This run uses the IHP SG13G2 PDK with a modified .lib file. The gates' delay, capacitance and power values were changed, so the results differ from those of the original IHP SG13G2. The other PDK files (.lef, .gds, wire RC) are unchanged.

<file path="src/rtl/alm_pkg.sv">
// Shared definitions for the ALM-SOA multiplier datapath.
package alm_pkg;

  localparam int N_DEFAULT = 16;

  // Width of a characteristic (leading-one index) for an n-bit operand.
  function automatic int kw_of(input int n);
    return $clog2(n);
  endfunction

  // One operand in Mitchell log form, shared with the downstream adder stage.
  typedef struct packed {
    logic [$clog2(N_DEFAULT)-1:0] k;
    logic [N_DEFAULT-2:0]         f;
    logic                         zero;
  } log_operand_t;

endpackage

</file>
<file path="src/rtl/alm_lod.sv">
// Combinational leading-one detector: index of the highest set bit plus a zero flag.
module alm_lod
  import alm_pkg::*;
#(
  parameter  int N  = N_DEFAULT,
  localparam int KW = kw_of(N)
) (
  input  logic [N-1:0]  x_i,
  output logic [KW-1:0] k_o,
  output logic          zero_o
);

  // Ascending scan so the highest set bit is the last one written; x==0 leaves k at 0.
  always_comb begin
    k_o    = '0;
    zero_o = (x_i == '0);
    for (int i = 0; i < N; i++) begin
      if (x_i[i]) k_o = KW'(i);
    end
  end

endmodule

</file>
<file path="src/rtl/alm_log_convert.sv">
// Two-stage log-conversion front end: leading-one detection, then normalisation.
module alm_log_convert
  import alm_pkg::*;
#(
  parameter  int N  = N_DEFAULT,
  localparam int KW = kw_of(N)
) (
  input  logic          clk,
  input  logic          rst_n,
  input  logic          in_valid,
  output logic          in_ready,
  input  logic [N-1:0]  a,
  input  logic [N-1:0]  b,
  output logic          out_valid,
  input  logic          out_ready,
  output logic [KW-1:0] k_a,
  output logic [KW-1:0] k_b,
  output logic [N-2:0]  f_a,
  output logic [N-2:0]  f_b,
  output logic          zero
);

  // Stage 1 only keeps the bits below the MSB: the MSB is always shifted out
  // of the fraction, and its contribution is already captured in k.
  logic          v1_q;
  logic [N-2:0]  a1_q, b1_q;
  logic [KW-1:0] ka1_q, kb1_q;
  logic          za1_q, zb1_q;

  logic          v2_q;
  logic [KW-1:0] k_a_q, k_b_q, k_a_d, k_b_d;
  logic [N-2:0]  f_a_q, f_b_q, f_a_d, f_b_d;
  logic          zero_q, zero_d;

  logic [KW-1:0] ka_lod, kb_lod;
  logic          za_lod, zb_lod;
  logic          ready1, ready2;

  alm_lod #(.N(N)) u_lod_a (.x_i(a), .k_o(ka_lod), .zero_o(za_lod));
  alm_lod #(.N(N)) u_lod_b (.x_i(b), .k_o(kb_lod), .zero_o(zb_lod));

  assign ready2    = !v2_q || out_ready;
  assign ready1    = !v1_q || ready2;
  assign in_ready  = ready1;
  assign out_valid = v2_q;
  assign k_a       = k_a_q;
  assign k_b       = k_b_q;
  assign f_a       = f_a_q;
  assign f_b       = f_b_q;
  assign zero      = zero_q;

  // Stage 1 register: capture operands with their leading-one info on accept.
  always_ff @(posedge clk) begin
    if (!rst_n) begin
      v1_q  <= 1'b0;
      a1_q  <= '0;
      b1_q  <= '0;
      ka1_q <= '0;
      kb1_q <= '0;
      za1_q <= 1'b0;
      zb1_q <= 1'b0;
    end else if (ready1) begin
      v1_q <= in_valid;
      if (in_valid) begin
        a1_q  <= a[N-2:0];
        b1_q  <= b[N-2:0];
        ka1_q <= ka_lod;
        kb1_q <= kb_lod;
        za1_q <= za_lod;
        zb1_q <= zb_lod;
      end
    end
  end

  // Normalisation: left-align the bits under the leading one; zero operands read 0.
  always_comb begin
    k_a_d  = za1_q ? '0 : ka1_q;
    k_b_d  = zb1_q ? '0 : kb1_q;
    f_a_d  = za1_q ? '0 : (a1_q << (KW'(N-1) - ka1_q));
    f_b_d  = zb1_q ? '0 : (b1_q << (KW'(N-1) - kb1_q));
    zero_d = za1_q | zb1_q;
  end

  // Stage 2 register: holds the result steady while the adder stalls.
  always_ff @(posedge clk) begin
    if (!rst_n) begin
      v2_q   <= 1'b0;
      k_a_q  <= '0;
      k_b_q  <= '0;
      f_a_q  <= '0;
      f_b_q  <= '0;
      zero_q <= 1'b0;
    end else if (ready2) begin
      v2_q <= v1_q;
      if (v1_q) begin
        k_a_q  <= k_a_d;
        k_b_q  <= k_b_d;
        f_a_q  <= f_a_d;
        f_b_q  <= f_b_d;
        zero_q <= zero_d;
      end
    end
  end

endmodule

</file>
<file path="config.mk">
export PLATFORM = ihp-sg13g2
export DESIGN_NAME = alm_log_convert
export DESIGN_NICKNAME = d
export VERILOG_FILES = /design/src/rtl/alm_pkg.sv /design/src/rtl/alm_lod.sv /design/src/rtl/alm_log_convert.sv
export SDC_FILE = /design/constraint.sdc
export NUM_CORES = 1
export LEC_CHECK = 0
export BUFFER_PORTS_ARGS = -buffer_cell sg13g2_buf_2
export CAP_MARGIN = 20
export CORE_MARGIN = 30
export CORE_UTILIZATION = 30
export DETAILED_ROUTE_END_ITERATION = 10
export LIB_FILES = /design/modified/sg13g2_stdcell_typ_1p20V_25C.lib
export SETUP_SLACK_MARGIN = 0.4
export SYNTH_ARGS = -nofsm -noshare
export SYNTH_HDL_FRONTEND = slang
export SYNTH_SLANG_ARGS = --single-unit
</file>
<file path="constraint.sdc">
create_clock -name clk -period 1.8 [get_ports clk]
set_clock_uncertainty 0.2 [all_clocks]
set_input_delay 0.09 -clock clk [delete_from_list [all_inputs] [get_ports clk]]
set_output_delay 0.09 -clock clk [all_outputs]
set_load 0.03 [all_outputs]
</file>
<file path="ihp-sg13g2_excerpts/config.mk">
# Some lines of ihp-sg13g2/config.mk
# A value set with ?= is a default, which the design's own settings replace.
export DONT_USE_CELLS += \
sg13g2_lgcp_1 \
sg13g2_sighold \
sg13g2_slgcp_1 \
sg13g2_dfrbp_2
export IO_PLACER_V ?= Metal2
export IO_PLACER_H ?= Metal3
export MIN_ROUTING_LAYER    ?= Metal2
export MAX_ROUTING_LAYER    ?= Metal5
</file>
<file path="ihp-sg13g2_excerpts/tech.lef">
# Some lines of ihp-sg13g2/lef/sg13g2_tech.lef
LAYER Metal1
  TYPE ROUTING ;
  DIRECTION HORIZONTAL ;
  PITCH 0.42 ;
  WIDTH 0.16 ;
END Metal1
LAYER Metal2
  TYPE ROUTING ;
  DIRECTION VERTICAL ;
  PITCH 0.48 ;
  WIDTH 0.20 ;
END Metal2
LAYER Metal3
  TYPE ROUTING ;
  DIRECTION HORIZONTAL ;
  PITCH 0.42 ;
  WIDTH 0.20 ;
END Metal3
LAYER Metal4
  TYPE ROUTING ;
  DIRECTION VERTICAL ;
  PITCH 0.48 ;
  WIDTH 0.20 ;
END Metal4
LAYER Metal5
  TYPE ROUTING ;
  DIRECTION HORIZONTAL ;
  PITCH 0.42 ;
  WIDTH 0.20 ;
END Metal5
# Some lines of ihp-sg13g2/lef/sg13g2_stdcell.lef
SITE CoreSite
  CLASS CORE ;
  SIZE 0.48 BY 3.78 ;
END CoreSite
</file>
<file path="ihp-sg13g2_excerpts/setRC.tcl">
# Some lines of ihp-sg13g2/setRC.tcl
# kohm/um and pF/um, for estimates until the routed wires are extracted.
set_layer_rc -layer Metal2 -resistance 2.53519E-03 -capacitance 1.69121E-04
set_layer_rc -layer Metal3 -resistance 1.54329E-03 -capacitance 1.82832E-04
set_layer_rc -layer Metal4 -resistance 6.31424E-04 -capacitance 1.66454E-04
set_layer_rc -layer Metal5 -resistance 6.84051E-04 -capacitance 8.57431E-05
set_wire_rc -signal -resistance 2.07259E-03 -capacitance 1.73072E-04
set_wire_rc -clock -resistance 2.48603E-03 -capacitance 1.44812E-04
</file>
<file path="ihp-sg13g2_excerpts/modified/cells.lib">
/* modified .lib: these are not the original PDK's values */
/* An excerpt, not the whole library; the values are the modified ones that the flow read. Cells:
   for some kinds of gate, the type with the most total area after synthesis of the first run. It
   also covers part of the worst setup path after synthesis of the first run. Some of that path's
   arcs have their delay table, with only the index points near the path's slews and loads. Of an
   arc's conditions, only those that set its delay on the path are kept. The other tables are
   samples, cut to their first index points. Everything else is left out. */
/* /design/modified/sg13g2_stdcell_typ_1p20V_25C.lib (modified) */
library (sg13g2_stdcell_typ_1p20V_25C) {
  delay_model : table_lookup;
  capacitive_load_unit (1,pf);
  leakage_power_unit : "1pW";
  time_unit : "1ns";
  voltage_unit : "1V";
  input_threshold_pct_fall : 50;
  input_threshold_pct_rise : 50;
  nom_voltage : 1.2;
  output_threshold_pct_fall : 50;
  output_threshold_pct_rise : 50;
  slew_lower_threshold_pct_fall : 20;
  slew_lower_threshold_pct_rise : 20;
  slew_upper_threshold_pct_fall : 80;
  slew_upper_threshold_pct_rise : 80;
  power_lut_template (POWER_7x7ds1) {
    variable_1 : input_transition_time;
    variable_2 : total_output_net_capacitance;
  }
  lu_table_template (TIMING_DELAY_7x7ds1) {
    variable_1 : input_net_transition;
    variable_2 : total_output_net_capacitance;
  }
  power_lut_template (passive_POWER_7x1ds1) {
    variable_1 : input_transition_time;
  }
  cell (sg13g2_a21oi_1) {
    area : 9.072;
    cell_leakage_power : 196.9;
    pin (Y) {
      direction : "output";
      function : "!((A1*A2)+B1)";
      internal_power () {
        related_pin : "B1";
        rise_power (POWER_7x7ds1) {
          index_1 ("0.0186, 0.0966, 0.174");
          index_2 ("0.001, 0.0234");
          values ( \
            "0.0014772, 0.00177194", \
            "0.00143805, 0.00160801", \
            "0.00153949, 0.00155758" \
          );
        }
      }
    }
    pin (A1) {
      direction : "input";
      capacitance : 0.00355643;
    }
    pin (A2) {
      direction : "input";
      capacitance : 0.0035984;
    }
    pin (B1) {
      direction : "input";
      capacitance : 0.00339638;
    }
  }
  cell (sg13g2_a221oi_1) {
    area : 14.5152;
    pin (Y) {
      direction : "output";
      function : "!((A1*A2)+(B1*B2)+C1)";
      timing () {
        related_pin : "C1";
        timing_sense : negative_unate;
        timing_type : combinational;
        when : "(!A1 * !A2 * B1 * !B2)";
        cell_rise (TIMING_DELAY_7x7ds1) {
          index_1 ("0.0186, 0.0966");
          index_2 ("0.001, 0.0234");
          values ( \
            "0.100987, 0.378289", \
            "0.148127, 0.431899" \
          );
        }
      }
    }
    pin (A1) {
      direction : "input";
      capacitance : 0.00350053;
    }
    pin (A2) {
      direction : "input";
      capacitance : 0.00354291;
    }
    pin (B1) {
      direction : "input";
      capacitance : 0.00345095;
    }
    pin (B2) {
      direction : "input";
      capacitance : 0.0035643;
    }
    pin (C1) {
      direction : "input";
      capacitance : 0.00336996;
    }
  }
  cell (sg13g2_and2_1) {
    area : 9.072;
    cell_leakage_power : 231.185;
    pin (X) {
      direction : "output";
      function : "(A*B)";
      timing () {
        related_pin : "A";
        timing_sense : positive_unate;
        timing_type : combinational;
        cell_rise (TIMING_DELAY_7x7ds1) {
          index_1 ("0.0186, 0.0966, 0.174");
          index_2 ("0.001, 0.0234, 0.039");
          values ( \
            "0.0629826, 0.128328, 0.169846", \
            "0.0935628, 0.159833, 0.201278", \
            "0.11363, 0.180685, 0.222346" \
          );
        }
      }
    }
    pin (A) {
      direction : "input";
      capacitance : 0.00312735;
    }
    pin (B) {
      direction : "input";
      capacitance : 0.00311943;
    }
  }
  cell (sg13g2_buf_1) {
    area : 7.2576;
    cell_leakage_power : 186.436;
    pin (X) {
      direction : "output";
      function : "A";
    }
    pin (A) {
      direction : "input";
      capacitance : 0.00294241;
    }
  }
  cell (sg13g2_buf_16) {
    area : 45.36;
    pin (X) {
      direction : "output";
      function : "A";
      timing () {
        related_pin : "A";
        timing_sense : positive_unate;
        timing_type : combinational;
        cell_rise (TIMING_DELAY_7x7ds1) {
          index_1 ("0.0966, 0.174");
          index_2 ("0.001, 0.3744");
          values ( \
            "0.101099, 0.182278", \
            "0.127468, 0.210825" \
          );
        }
      }
    }
    pin (A) {
      direction : "input";
      capacitance : 0.0221649;
    }
  }
  cell (sg13g2_dfrbpq_1) {
    area : 48.9888;
    cell_leakage_power : 842.351;
    pin (Q) {
      direction : "output";
      function : "IQ";
      timing () {
        related_pin : "CLK";
        timing_sense : non_unate;
        timing_type : rising_edge;
        cell_rise (TIMING_DELAY_7x7ds1) {
          index_1 ("0.0186, 0.0966");
          index_2 ("0.001, 0.0234, 0.039");
          values ( \
            "0.217274, 0.307963, 0.368172", \
            "0.269497, 0.360986, 0.421356" \
          );
        }
      }
    }
    pin (CLK) {
      direction : "input";
      capacitance : 0.00235423;
      internal_power () {
        rise_power (passive_POWER_7x1ds1) {
          index_1 ("0.0186, 0.0966");
          values ( \
            "0.00894791, 0.00863501" \
          );
        }
      }
    }
    pin (D) {
      direction : "input";
      capacitance : 0.00120668;
    }
    pin (RESET_B) {
      direction : "input";
      capacitance : 0.00432366;
    }
    ff (IQ,IQN) {
      clear : "RESET_B'";
      clocked_on : "CLK";
      next_state : "D";
    }
  }
  cell (sg13g2_inv_1) {
    area : 5.4432;
    cell_leakage_power : 159.398;
    pin (Y) {
      direction : "output";
      function : "!(A)";
      timing () {
        related_pin : "A";
        timing_sense : negative_unate;
        timing_type : combinational;
        cell_rise (TIMING_DELAY_7x7ds1) {
          index_1 ("0.0186, 0.0966, 0.174");
          index_2 ("0.001, 0.0234, 0.039");
          values ( \
            "0.0294075, 0.121403, 0.183236", \
            "0.0569618, 0.182152, 0.246449", \
            "0.0707268, 0.230273, 0.302069" \
          );
        }
      }
    }
    pin (A) {
      direction : "input";
      capacitance : 0.00335492;
    }
  }
  cell (sg13g2_mux2_1) {
    area : 18.144;
    cell_leakage_power : 371.972;
    pin (X) {
      direction : "output";
      function : "(!S*A0)+(S*A1)";
    }
    pin (A0) {
      direction : "input";
      capacitance : 0.0025303;
    }
    pin (A1) {
      direction : "input";
      capacitance : 0.002625;
    }
    pin (S) {
      direction : "input";
      capacitance : 0.00459578;
    }
  }
  cell (sg13g2_mux4_1) {
    area : 38.1024;
    pin (X) {
      direction : "output";
      function : "(A0*(!S0*!S1))+(A1*(S0*!S1))+(A2*(!S0*S1))+(A3*(S0*S1))";
      timing () {
        related_pin : "S0";
        timing_sense : negative_unate;
        timing_type : combinational;
        when : "(A2 * !A3 * S1)";
        cell_fall (TIMING_DELAY_7x7ds1) {
          index_1 ("0.0186, 0.0966");
          index_2 ("0.001, 0.0234");
          values ( \
            "0.251337, 0.355755", \
            "0.302412, 0.406648" \
          );
        }
      }
    }
    pin (A0) {
      direction : "input";
      capacitance : 0.00253198;
    }
    pin (A1) {
      direction : "input";
      capacitance : 0.00251136;
    }
    pin (A2) {
      direction : "input";
      capacitance : 0.00253076;
    }
    pin (A3) {
      direction : "input";
      capacitance : 0.00258696;
    }
    pin (S0) {
      direction : "input";
      capacitance : 0.00750639;
    }
    pin (S1) {
      direction : "input";
      capacitance : 0.00456643;
    }
  }
  cell (sg13g2_nand2_1) {
    area : 7.2576;
    cell_leakage_power : 176.303;
    pin (Y) {
      direction : "output";
      function : "!(A*B)";
      timing () {
        related_pin : "A";
        timing_sense : negative_unate;
        timing_type : combinational;
        cell_rise (TIMING_DELAY_7x7ds1) {
          index_1 ("0.0186, 0.0966");
          index_2 ("0.001, 0.0234");
          values ( \
            "0.0220365, 0.0842545", \
            "0.0423944, 0.125628" \
          );
        }
      }
      internal_power () {
        related_pin : "B";
        rise_power (POWER_7x7ds1) {
          index_1 ("0.0186, 0.0966, 0.174");
          index_2 ("0.001, 0.0234");
          values ( \
            "0.0013427, 0.00144426", \
            "0.0012377, 0.00135056", \
            "0.00131778, 0.00130811" \
          );
        }
      }
    }
    pin (A) {
      direction : "input";
      capacitance : 0.0024819;
    }
    pin (B) {
      direction : "input";
      capacitance : 0.00256118;
    }
  }
  cell (sg13g2_nor2_1) {
    area : 7.2576;
    cell_leakage_power : 200.675;
    pin (Y) {
      direction : "output";
      function : "!(A+B)";
    }
    pin (A) {
      direction : "input";
      capacitance : 0.00273661;
    }
    pin (B) {
      direction : "input";
      capacitance : 0.00262715;
    }
  }
  cell (sg13g2_nor2b_2) {
    area : 12.7008;
    pin (Y) {
      direction : "output";
      function : "!(A+!B_N)";
      timing () {
        related_pin : "A";
        timing_sense : negative_unate;
        timing_type : combinational;
        cell_fall (TIMING_DELAY_7x7ds1) {
          index_1 ("0.174, 0.3294, 0.6408");
          index_2 ("0.001, 0.0468");
          values ( \
            "0.0820394, 0.260877", \
            "0.102704, 0.347353", \
            "0.129368, 0.474433" \
          );
        }
      }
    }
    pin (A) {
      direction : "input";
      capacitance : 0.00510449;
    }
    pin (B_N) {
      direction : "input";
      capacitance : 0.00241242;
    }
  }
  cell (sg13g2_o21ai_1) {
    area : 9.072;
    cell_leakage_power : 186.161;
    pin (Y) {
      direction : "output";
      function : "!((A1+A2)*B1)";
      timing () {
        related_pin : "A1";
        timing_sense : negative_unate;
        timing_type : combinational;
        cell_rise (TIMING_DELAY_7x7ds1) {
          index_1 ("0.0186, 0.0966");
          index_2 ("0.001, 0.0234");
          values ( \
            "0.0715204, 0.239281", \
            "0.102023, 0.273954" \
          );
        }
      }
    }
    pin (A1) {
      direction : "input";
      capacitance : 0.0043493;
    }
    pin (A2) {
      direction : "input";
      capacitance : 0.00430937;
    }
    pin (B1) {
      direction : "input";
      capacitance : 0.00414042;
    }
  }
  cell (sg13g2_or2_1) {
    area : 9.072;
    cell_leakage_power : 289.535;
    pin (X) {
      direction : "output";
      function : "(A+B)";
      timing () {
        related_pin : "A";
        timing_sense : positive_unate;
        timing_type : combinational;
        cell_rise (TIMING_DELAY_7x7ds1) {
          index_1 ("0.0186, 0.0966");
          index_2 ("0.001, 0.0234");
          values ( \
            "0.0597487, 0.129681", \
            "0.0991422, 0.16963" \
          );
        }
      }
    }
    pin (A) {
      direction : "input";
      capacitance : 0.00288844;
    }
    pin (B) {
      direction : "input";
      capacitance : 0.00268763;
    }
  }
  cell (sg13g2_tiehi) {
    area : 7.2576;
    cell_leakage_power : 144.585;
    pin (L_HI) {
      direction : "output";
      function : "1";
    }
  }
}
</file>
The following results are with the modified .lib, not the original.
The excerpt's cells in the synthesized netlist of the first run
{ "synth_cell_usage": {"columns": ["cell_type", "count", "area_um2"], "rows": [
  ["dfrbpq_1", 81, 3968.1],
  ["nand2_1", 89, 645.9],
  ["a21oi_1", 71, 644.1],
  ["mux2_1", 29, 526.2],
  ["mux4_1", 12, 457.2],
  ["o21ai_1", 34, 308.4],
  ["nor2_1", 41, 297.6],
  ["a221oi_1", 13, 188.7],
  ["buf_1", 23, 166.9],
  ["and2_1", 9, 81.6],
  ["inv_1", 15, 81.6],
  ["or2_1", 9, 81.6],
  ["buf_16", 1, 45.4],
  ["nor2b_2", 1, 12.7],
  ["tiehi", 1, 7.3],
  ["types not in the excerpt (17)", 110, 1126.3],
  ["total", 539, 8639.8]
]} }

Slew, load and delay along the worst setup path after synthesis of the first run
OpenSTA, ideal clock, no wires.
{ "synth_launch": {"path_kind": "register to register", "launch_clk_at_ns": 0.0000} }
{ "synth_arcs": {"columns": ["cell_type", "arc", "edges", "input_slew_ns", "load_cap_pF", "arc_delay_ns", "out_arrival_ns"], "rows": [
  ["dfrbpq_1", "CLK to Q", "rise to rise", 0.0000, 0.0225, 0.2918, 0.2918],
  ["buf_16", "A to X", "rise to rise", 0.1387, 0.0554, 0.1275, 0.4193],
  ["mux4_1", "S0 to X", "rise to fall", 0.0357, 0.0070, 0.2903, 0.7096],
  ["a22oi_1", "B1 to Y", "fall to rise", 0.0653, 0.0097, 0.2126, 0.9222],
  ["nor2b_2", "A to Y", "rise to fall", 0.2069, 0.0033, 0.0960, 1.0182],
  ["a221oi_1", "C1 to Y", "fall to rise", 0.0709, 0.0036, 0.1660, 1.1841],
  ["a21oi_1", "A2 to Y", "rise to fall", 0.1989, 0.0012, 0.1607, 1.3448]
]} }
{ "synth_capture": {"arrival_time_ns": 1.3448, "required_time_ns": 1.4045, "path_slack_ns": 0.0596} }

The following results are with the modified .lib, not the original.
==> metrics.txt, run 1 <==
# TYPE chip_impl_metric gauge
chip_impl_metric{name="fin_crit_sh",unit=""} 0.986
chip_impl_info{name="path_class",value="reg2reg"} 1
chip_impl_metric{name="design.die.area",unit="mm²"} 0.0528
chip_impl_metric{name="synth_seq_area_share",unit=""} 0.459
chip_impl_info{name="most_used_standard_cell_by_instance_count_after_synthesis",value="nand2_1"} 1
chip_impl_metric{name="setup-violations-final",unit=""} 0
chip_impl_metric{name="antenna_found_initial",unit=""} 0
chip_impl_metric{name="route.layer.metal2.wl",unit="µm"} 12000
chip_impl_metric{name="post_layout_nonfiller_instances",unit=""} 862
chip_impl_metric{name="timing.critical_path.arrival",unit="ns"} 1.76
chip_impl_metric{name="maxClockFrequency",unit="MHz"} 563
chip_impl_metric{name="drtIter0Drc",unit=""} 265
chip_impl_metric{name="max_slew.worst_pin.slew",unit="ns"} 0.379
chip_impl_info{name="violations",value="fanout limit"} 1
chip_impl_metric{name="detail_route.drc_violations",unit=""} 0
chip_impl_info{name="root_buffer_cell",value="buf_8"} 1
chip_impl_metric{name="layout.area.seq",unit="mm²"} 0.00399
chip_impl_metric{name="ctsHoldBuffers",unit=""} 35
chip_impl_metric{name="via_count",unit=""} 4837
chip_impl_metric{name="final.fill_count",unit=""} 1617
chip_impl_metric{name="cts_max_path_buffers",unit=""} 2
chip_impl_metric{name="timing.reg2reg.setup_slack",unit="ns"} 0.03
chip_impl_metric{name="timing.critical_path.fanout_max",unit=""} 5
chip_impl_metric{name="port-buffer-count",unit=""} 76
chip_impl_metric{name="metal3_length",unit="µm"} 9950
chip_impl_info{name="hold_path_class",value="in2reg"} 1
chip_impl_metric{name="yosysTopAreaCellShare",unit=""} 0.459
chip_impl_info{name="timing.critical_path.from_type",value="flip-flop"} 1
chip_impl_info{name="outcome",value="finished, violations left"} 1
chip_impl_info{name="synthDominantAreaCellType",value="dfrbpq_1"} 1
chip_impl_metric{name="detail_route.wl_per_cell",unit="µm"} 26.8
chip_impl_metric{name="pins_over_their_fanout_limit",unit=""} 1
chip_impl_metric{name="final_nets",unit=""} 885
chip_impl_metric{name="htree_num_levels",unit=""} 4
chip_impl_metric{name="post-dp-hpwl",unit="µm"} 16500
chip_impl_metric{name="yosys_warnings",unit=""} 1
chip_impl_metric{name="period_needed",unit="ns"} 1.77
chip_impl_metric{name="cellLeakagePower",unit="nW"} 2390
chip_impl_metric{name="start_util",unit=""} 0.307
chip_impl_metric{name="worst_setup_hold_path_clk_slew",unit="ns"} 0.03
chip_impl_metric{name="crit_path_max_incr_delay",unit="ns"} 0.30
chip_impl_info{name="dominantRegCellSynth",value="dfrbpq_1"} 1
chip_impl_metric{name="grt_overflow_total",unit=""} 0
chip_impl_metric{name="cts.sinks",unit=""} 81
chip_impl_metric{name="netlist-cell-type-count",unit=""} 32
chip_impl_metric{name="syn-instance-count",unit=""} 539
chip_impl_info{name="type_of_destination_of_the_critical_path",value="flip-flop"} 1
chip_impl_metric{name="drive_above_1_share",unit=""} 0.367
chip_impl_metric{name="cts_buffers",unit=""} 17
chip_impl_metric{name="avgViaCountPerCell",unit=""} 5.61
chip_impl_info{name="grt_setup_unrepaired",value="true"} 1
chip_impl_info{name="synth_top_cells_by_count",value="nand2_1, dfrbpq_1, a21oi_1"} 1
chip_impl_metric{name="gr-usage-all-layers",unit=""} 0.0559
chip_impl_metric{name="mappedNetlistArea",unit="mm²"} 0.00864
chip_impl_metric{name="grt_first_pass_wirelength",unit="µm"} 33100
chip_impl_metric{name="diodes",unit=""} 0
chip_impl_metric{name="total_area_of_multi_input_combinational_cells",unit="mm²"} 0.00481
chip_impl_metric{name="floorplan_row_count",unit=""} 44
chip_impl_metric{name="globalplace.congestion",unit=""} 0.522
chip_impl_metric{name="vdd.ir_drop.worst",unit="mV"} 36.0
chip_impl_metric{name="finalHoldViolations",unit=""} 0
chip_impl_info{name="crit_path_cell_trace",value="buf_1 -> mux2_1 -> a22oi_1 -> buf_2 -> o21ai_1 -> a221oi_1 -> nor2_1"} 1
chip_impl_metric{name="drt_pre_antenna_iters",unit=""} 4
chip_impl_metric{name="n_tap_cell",unit=""} 0
chip_impl_info{name="clock_tree_from_tritoncts",value="built"} 1
chip_impl_metric{name="cellPowerDensity",unit="mW/mm²"} 312
chip_impl_metric{name="core_region",unit="mm²"} 0.0282
chip_impl_metric{name="finalWirelength",unit="µm"} 23100
chip_impl_metric{name="post-place-cells",unit=""} 723
chip_impl_metric{name="dr_wl_metal4",unit="µm"} 1140
chip_impl_metric{name="maxSlewHeadroom",unit=""} 0.849
chip_impl_metric{name="fp.dieW",unit="µm"} 230
chip_impl_metric{name="ys_ff_latch",unit=""} 81
chip_impl_info{name="cp_slowest_cell",value="dfrbpq_2"} 1
chip_impl_metric{name="mean_area_per_synthesized_cell",unit="µm²"} 16.0
chip_impl_metric{name="worst_skew_pair.late_latency",unit="ns"} 0.37
chip_impl_metric{name="grt_start_max_net_pins",unit=""} 17
chip_impl_metric{name="area_delta_synth_final",unit="%"} 58.6
chip_impl_metric{name="grt_pass1_vias",unit=""} 4911
chip_impl_metric{name="timing_max_transition_violations_final",unit=""} 0
chip_impl_metric{name="p_total",unit="mW"} 4.28
chip_impl_metric{name="layout.core_utilization",unit=""} 0.486
chip_impl_metric{name="num_io_pins",unit=""} 77
chip_impl_info{name="synth.top_cells.by_area",value="dfrbpq_1, nand2_1, a21oi_1, mux2_1, mux4_1"} 1
chip_impl_metric{name="ant_nets",unit=""} 0
chip_impl_metric{name="worst_ep_required_time",unit="ns"} 1.79
chip_impl_metric{name="drv.max_cap_violation_count",unit=""} 0
chip_impl_metric{name="chipHeight",unit="µm"} 230
## state kept, by name, indices dropped and copies added, names as in the netlist, 4 cells and up
name	cells
a1_q	15
b1_q	15
f_a	15
f_b	15
k_a	4
k_b	4
ka1_q	4
kb1_q	4
## worst paths after layout
path,from,depth (start not counted),end
worst min-delay path,out_ready,4,v1_q
worst max register to register,kb1_q[1],7,f_b[10]
worst max-delay path,kb1_q[1],7,f_b[10]
worst min register to register,f_a[5],2,f_a[5]
## timing repair
action / 4_1_cts / 5_1_grt
hold endpoints to repair: 46 / 1
gates resized for setup: 75 / 173
setup buffers: 41 / 31
pin swaps: 26 / 74
setup endpoints to repair: 78 / 81
## through the flow
stage	TNS (ns)	instance area (µm²)	setup slack [ns]	hold slack, ns
after floorplan	0	9420	0.126	0.0473
after global placement	0	10100	0.0507	0.140
after detailed placement	0	10100	0.0118	0.148
after CTS	0	12300	0.0727	-0.0277
after global routing	-0.297	13700	-0.0594	0.00616
final	0	13700	0.0251	0.000933
## metal layers
metal | global-route usage | share of wire
Metal3 | 0.0908 | 0.43
Metal2 | 0.134 | 0.52
Metal5 | 0 | 0
Metal4 | 0.00404 | 0.049
## kinds of logic after synthesis
group           share of synthesized area
mux                                 0.114
buf+inv                            0.0557
compound gates                      0.149
flops                               0.459
other cells                      0.000840
simple gates                        0.222
## placed cells by master (no fill, tap or decap), types with 13 or more instances in the layout
cell type      Yosys  layout
dfrbpq_1          81      71
tiehi              1      81
nand2_1           89      35
dlygate4sd3_1      0      34
buf_8              2      30
o21ai_1           34      34
buf_2             13      92
buf_1             23      92
nand2_2            0      54
nand2b_1          15      13
buf_16             1      30
a221oi_1          13      13
mux2_1            29      27
nand3_1           18      18
nor2_1            41      31
a21oi_2            0      50
a21oi_1           71      21
## critical path: cells and delay by family (launching register included)
| kind | cells | cell delay, ns |
|---|---|---|
| mux | 1 | 0.23 |
| buf+inv | 2 | 0.27 |
| simple gates | 1 | 0.10 |
| compound gates | 3 | 0.50 |
| flops | 1 | 0.30 |
## layout make-up
cell class,count,share of cell area
repair buffers,251,0.244
clock buffers,32,0.0626
tie cells,81,0.0429
flip-flops and latches,81,0.291
inverters,16,0.00847
multi-input cells,401,0.351
## where the power goes
| group | switching (mW) | internal, mW |
|---|---|---|
| Clock | 0.665 | 0.864 |
| Sequential | 0.0543 | 2.05 |
| Combinational | 0.369 | 0.277 |
| Total | 1.09 | 3.19 |
(Power assumes the default switching activity.)
==> run 2, diff against run 1 <==
- CTS_BUF_LIST: not set -> sg13g2_buf_4 sg13g2_buf_8
- CTS_CLUSTER_SIZE: not set -> 8
The following results are with the modified .lib, not the original.
==> metrics.txt, run 2 (same netlist as run 1, synthesis figures left out) <==
# TYPE chip_impl_metric gauge
chip_impl_info{name="outcome",value="finished, violations left"} 1
chip_impl_info{name="violations",value="hold timing, fanout limit, setup timing"} 1
chip_impl_info{name="path_class",value="reg2reg"} 1
chip_impl_metric{name="p_total",unit="mW"} 3.68
chip_impl_info{name="path_delay_family",value="compound AO/OA/AOI/OAI gates"} 1
chip_impl_metric{name="avgViaCountPerCell",unit=""} 5.59
chip_impl_metric{name="port-buffer-count",unit=""} 76
chip_impl_metric{name="floorplan_row_count",unit=""} 44
chip_impl_metric{name="grt_first_pass_wirelength",unit="µm"} 32900
chip_impl_metric{name="cts_max_path_buffers",unit=""} 2
chip_impl_metric{name="detail_route.wl_per_cell",unit="µm"} 25.7
chip_impl_metric{name="drive_above_1_share",unit=""} 0.331
chip_impl_metric{name="cts.sinks",unit=""} 81
chip_impl_metric{name="drtIter0Drc",unit=""} 267
chip_impl_metric{name="clockPowerShare",unit=""} 0.260
chip_impl_metric{name="max_slew.worst_pin.slew",unit="ns"} 0.409
chip_impl_metric{name="num_io_pins",unit=""} 77
chip_impl_metric{name="p_switching",unit="mW"} 0.934
chip_impl_metric{name="p_int",unit="mW"} 2.74
chip_impl_metric{name="cts_buffers",unit=""} 17
chip_impl_info{name="worst_path_most_repeated_cell",value="mux2_1"} 1
chip_impl_metric{name="design.die.area",unit="mm²"} 0.0528
chip_impl_info{name="grt_setup_unrepaired",value="true"} 1
chip_impl_metric{name="share_of_power_burned_in_registers",unit=""} 0.571
chip_impl_metric{name="power_switching_share",unit=""} 0.254
chip_impl_metric{name="core_region",unit="mm²"} 0.0282
chip_impl_metric{name="htree_num_levels",unit=""} 4
chip_impl_metric{name="globalplace.congestion",unit=""} 0.522
chip_impl_metric{name="gr-usage-all-layers",unit=""} 0.0549
chip_impl_metric{name="via_count",unit=""} 4878
chip_impl_metric{name="post-place-ws",unit="ns"} 0.0118
chip_impl_metric{name="maxSlewHeadroom",unit=""} 0.837
chip_impl_metric{name="crit_path_max_incr_delay",unit="ns"} 0.37
chip_impl_metric{name="setup-violations-final",unit=""} 1
chip_impl_metric{name="chipHeight",unit="µm"} 230
chip_impl_metric{name="timing.critical_path.fanout_max",unit=""} 6
chip_impl_metric{name="diodes",unit=""} 0
chip_impl_metric{name="drv.max_cap_violation_count",unit=""} 0
chip_impl_metric{name="post-route-worst-setup-slack",unit="ns"} -0.0254
chip_impl_metric{name="area_delta_synth_final",unit="%"} 51.1
chip_impl_metric{name="critical_path.n_buffers_inverters",unit=""} 1
chip_impl_metric{name="cellPowerDensity",unit="mW/mm²"} 282
chip_impl_metric{name="timing.critical_path.arrival",unit="ns"} 1.70
chip_impl_metric{name="post-place-cells",unit=""} 723
chip_impl_metric{name="worst_setup_hold_path_clk_slew",unit="ns"} 0.03
chip_impl_metric{name="final.hold.worst_slack",unit="ns"} -0.0111
chip_impl_metric{name="post-dp-hpwl",unit="µm"} 16500
chip_impl_metric{name="layout.core_utilization",unit=""} 0.463
chip_impl_metric{name="detail_route.drc_violations",unit=""} 0
chip_impl_metric{name="post_layout_nonfiller_instances",unit=""} 872
chip_impl_metric{name="post_dp_cell_area",unit="mm²"} 0.0101
chip_impl_metric{name="worst_skew_pair.late_latency",unit="ns"} 0.28
chip_impl_metric{name="cellLeakagePower",unit="nW"} 2460
chip_impl_info{name="layout_commonest_cell",value="buf_2"} 1
chip_impl_metric{name="finalWirelength",unit="µm"} 22400
chip_impl_metric{name="grt_start_max_net_pins",unit=""} 17
chip_impl_metric{name="metal3_length",unit="µm"} 10100
chip_impl_info{name="clock_tree_from_tritoncts",value="built"} 1
chip_impl_metric{name="ant_nets",unit=""} 0
chip_impl_metric{name="fp.dieW",unit="µm"} 230
chip_impl_metric{name="pins_over_their_fanout_limit",unit=""} 1
chip_impl_metric{name="fin_crit_sh",unit=""} 1.01
chip_impl_metric{name="finalHoldViolations",unit=""} 1
chip_impl_metric{name="drt_pre_antenna_iters",unit=""} 4
chip_impl_metric{name="worst_ep_required_time",unit="ns"} 1.67
chip_impl_info{name="timing.critical_path.from_type",value="flip-flop"} 1
chip_impl_metric{name="antenna_found_initial",unit=""} 0
chip_impl_info{name="root_buffer_cell",value="buf_8"} 1
chip_impl_metric{name="post-route-cell-area",unit="mm²"} 0.0131
chip_impl_info{name="type_of_destination_of_the_critical_path",value="flip-flop"} 1
chip_impl_metric{name="start_util",unit=""} 0.307
chip_impl_metric{name="route.layer.metal2.wl",unit="µm"} 11800
chip_impl_metric{name="grt_pass1_vias",unit=""} 4919
chip_impl_metric{name="n_tap_cell",unit=""} 0
chip_impl_metric{name="power_frac_comb",unit=""} 0.169
chip_impl_metric{name="final_nets",unit=""} 895
chip_impl_info{name="hold_path_class",value="in2reg"} 1
chip_impl_metric{name="maxClockFrequency",unit="MHz"} 548
chip_impl_metric{name="timing_max_transition_violations_final",unit=""} 0
chip_impl_info{name="crit_path_cell_trace",value="buf_2 -> mux2_1 -> mux2_1 -> a221oi_1 -> a21oi_1"} 1
chip_impl_metric{name="vdd.ir_drop.worst",unit="mV"} 5.19
chip_impl_metric{name="grt_overflow_total",unit=""} 0
chip_impl_metric{name="period_needed",unit="ns"} 1.83
chip_impl_info{name="most_frequent_cells_in_the_layout",value="buf_2, buf_1, tiehi"} 1
chip_impl_info{name="cp_slowest_cell",value="a221oi_1"} 1
chip_impl_metric{name="dr_wl_metal4",unit="µm"} 493
==> run 2: final timing paths <==
| kind | start | end | slack, ns | depth (start not counted) |
|---|---|---|---|---|
| setup reg to reg | kb1_q[1] | f_b[12] | -0.03 | 5 |
| setup / recovery | kb1_q[1] | f_b[12] | -0.03 | 5 |
| hold / removal | a[9] | za1_q | -0.01 | 4 |
| hold reg to reg | f_a[5] | f_a[5] | 0.18 | 2 |
==> run 2: worst reg2reg max path: stages (launching register included) <==
cell and delay, ns:
dfrbpq_2 0.31, buf_2 0.12, mux2_1 0.21, mux2_1 0.21
a221oi_1 0.37, a21oi_1 0.20
==> run 2: cell type report <==
type	instances	area (µm²)
multi-input combinational	401	4710
fill	1673	15100
clock inverter	15	81.6
clock buffer	17	401
tie	81	588
inverter	16	125
timing repair buffer	261	3160
sequential	81	3990
==> run 2: timing repair <==
item                       CTS  global route
pin swaps                   31            64
setup buffers               51            28
setup endpoints to repair   78            79
hold buffers                36             2
hold endpoints to repair    38             1
gates resized for setup     78           126
==> run 2: power by group through the flow <==
stage | clock network, mW | registers, mW | logic [mW]
2_1_floorplan | 0 | 2.12 | 0.292
4_1_cts | 0.980 | 2.10 | 0.524
6_report | 0.957 | 2.10 | 0.622
5_1_grt | 1.04 | 2.11 | 0.678
3_3_place_gp | 0 | 2.12 | 0.424
3_5_place_dp | 0 | 2.12 | 0.429
==> run 2: layer usage <==
layer   track usage  part of all wire  vias up
Metal1            -                 -     2542
Metal4     0.000925             0.022        0
Metal2        0.131              0.53     2232
Metal3       0.0914              0.45      104
Metal5            0                 0        -
==> run 2: metrics by stage <==
stage	hold slack, ns	setup TNS, ns
2_1_floorplan	0.0473	0
4_1_cts	-0.0187	0
6_report	-0.0111	-0.0254
3_3_place_gp	0.140	0
3_5_place_dp	0.148	0
5_1_grt	-0.00433	-0.373
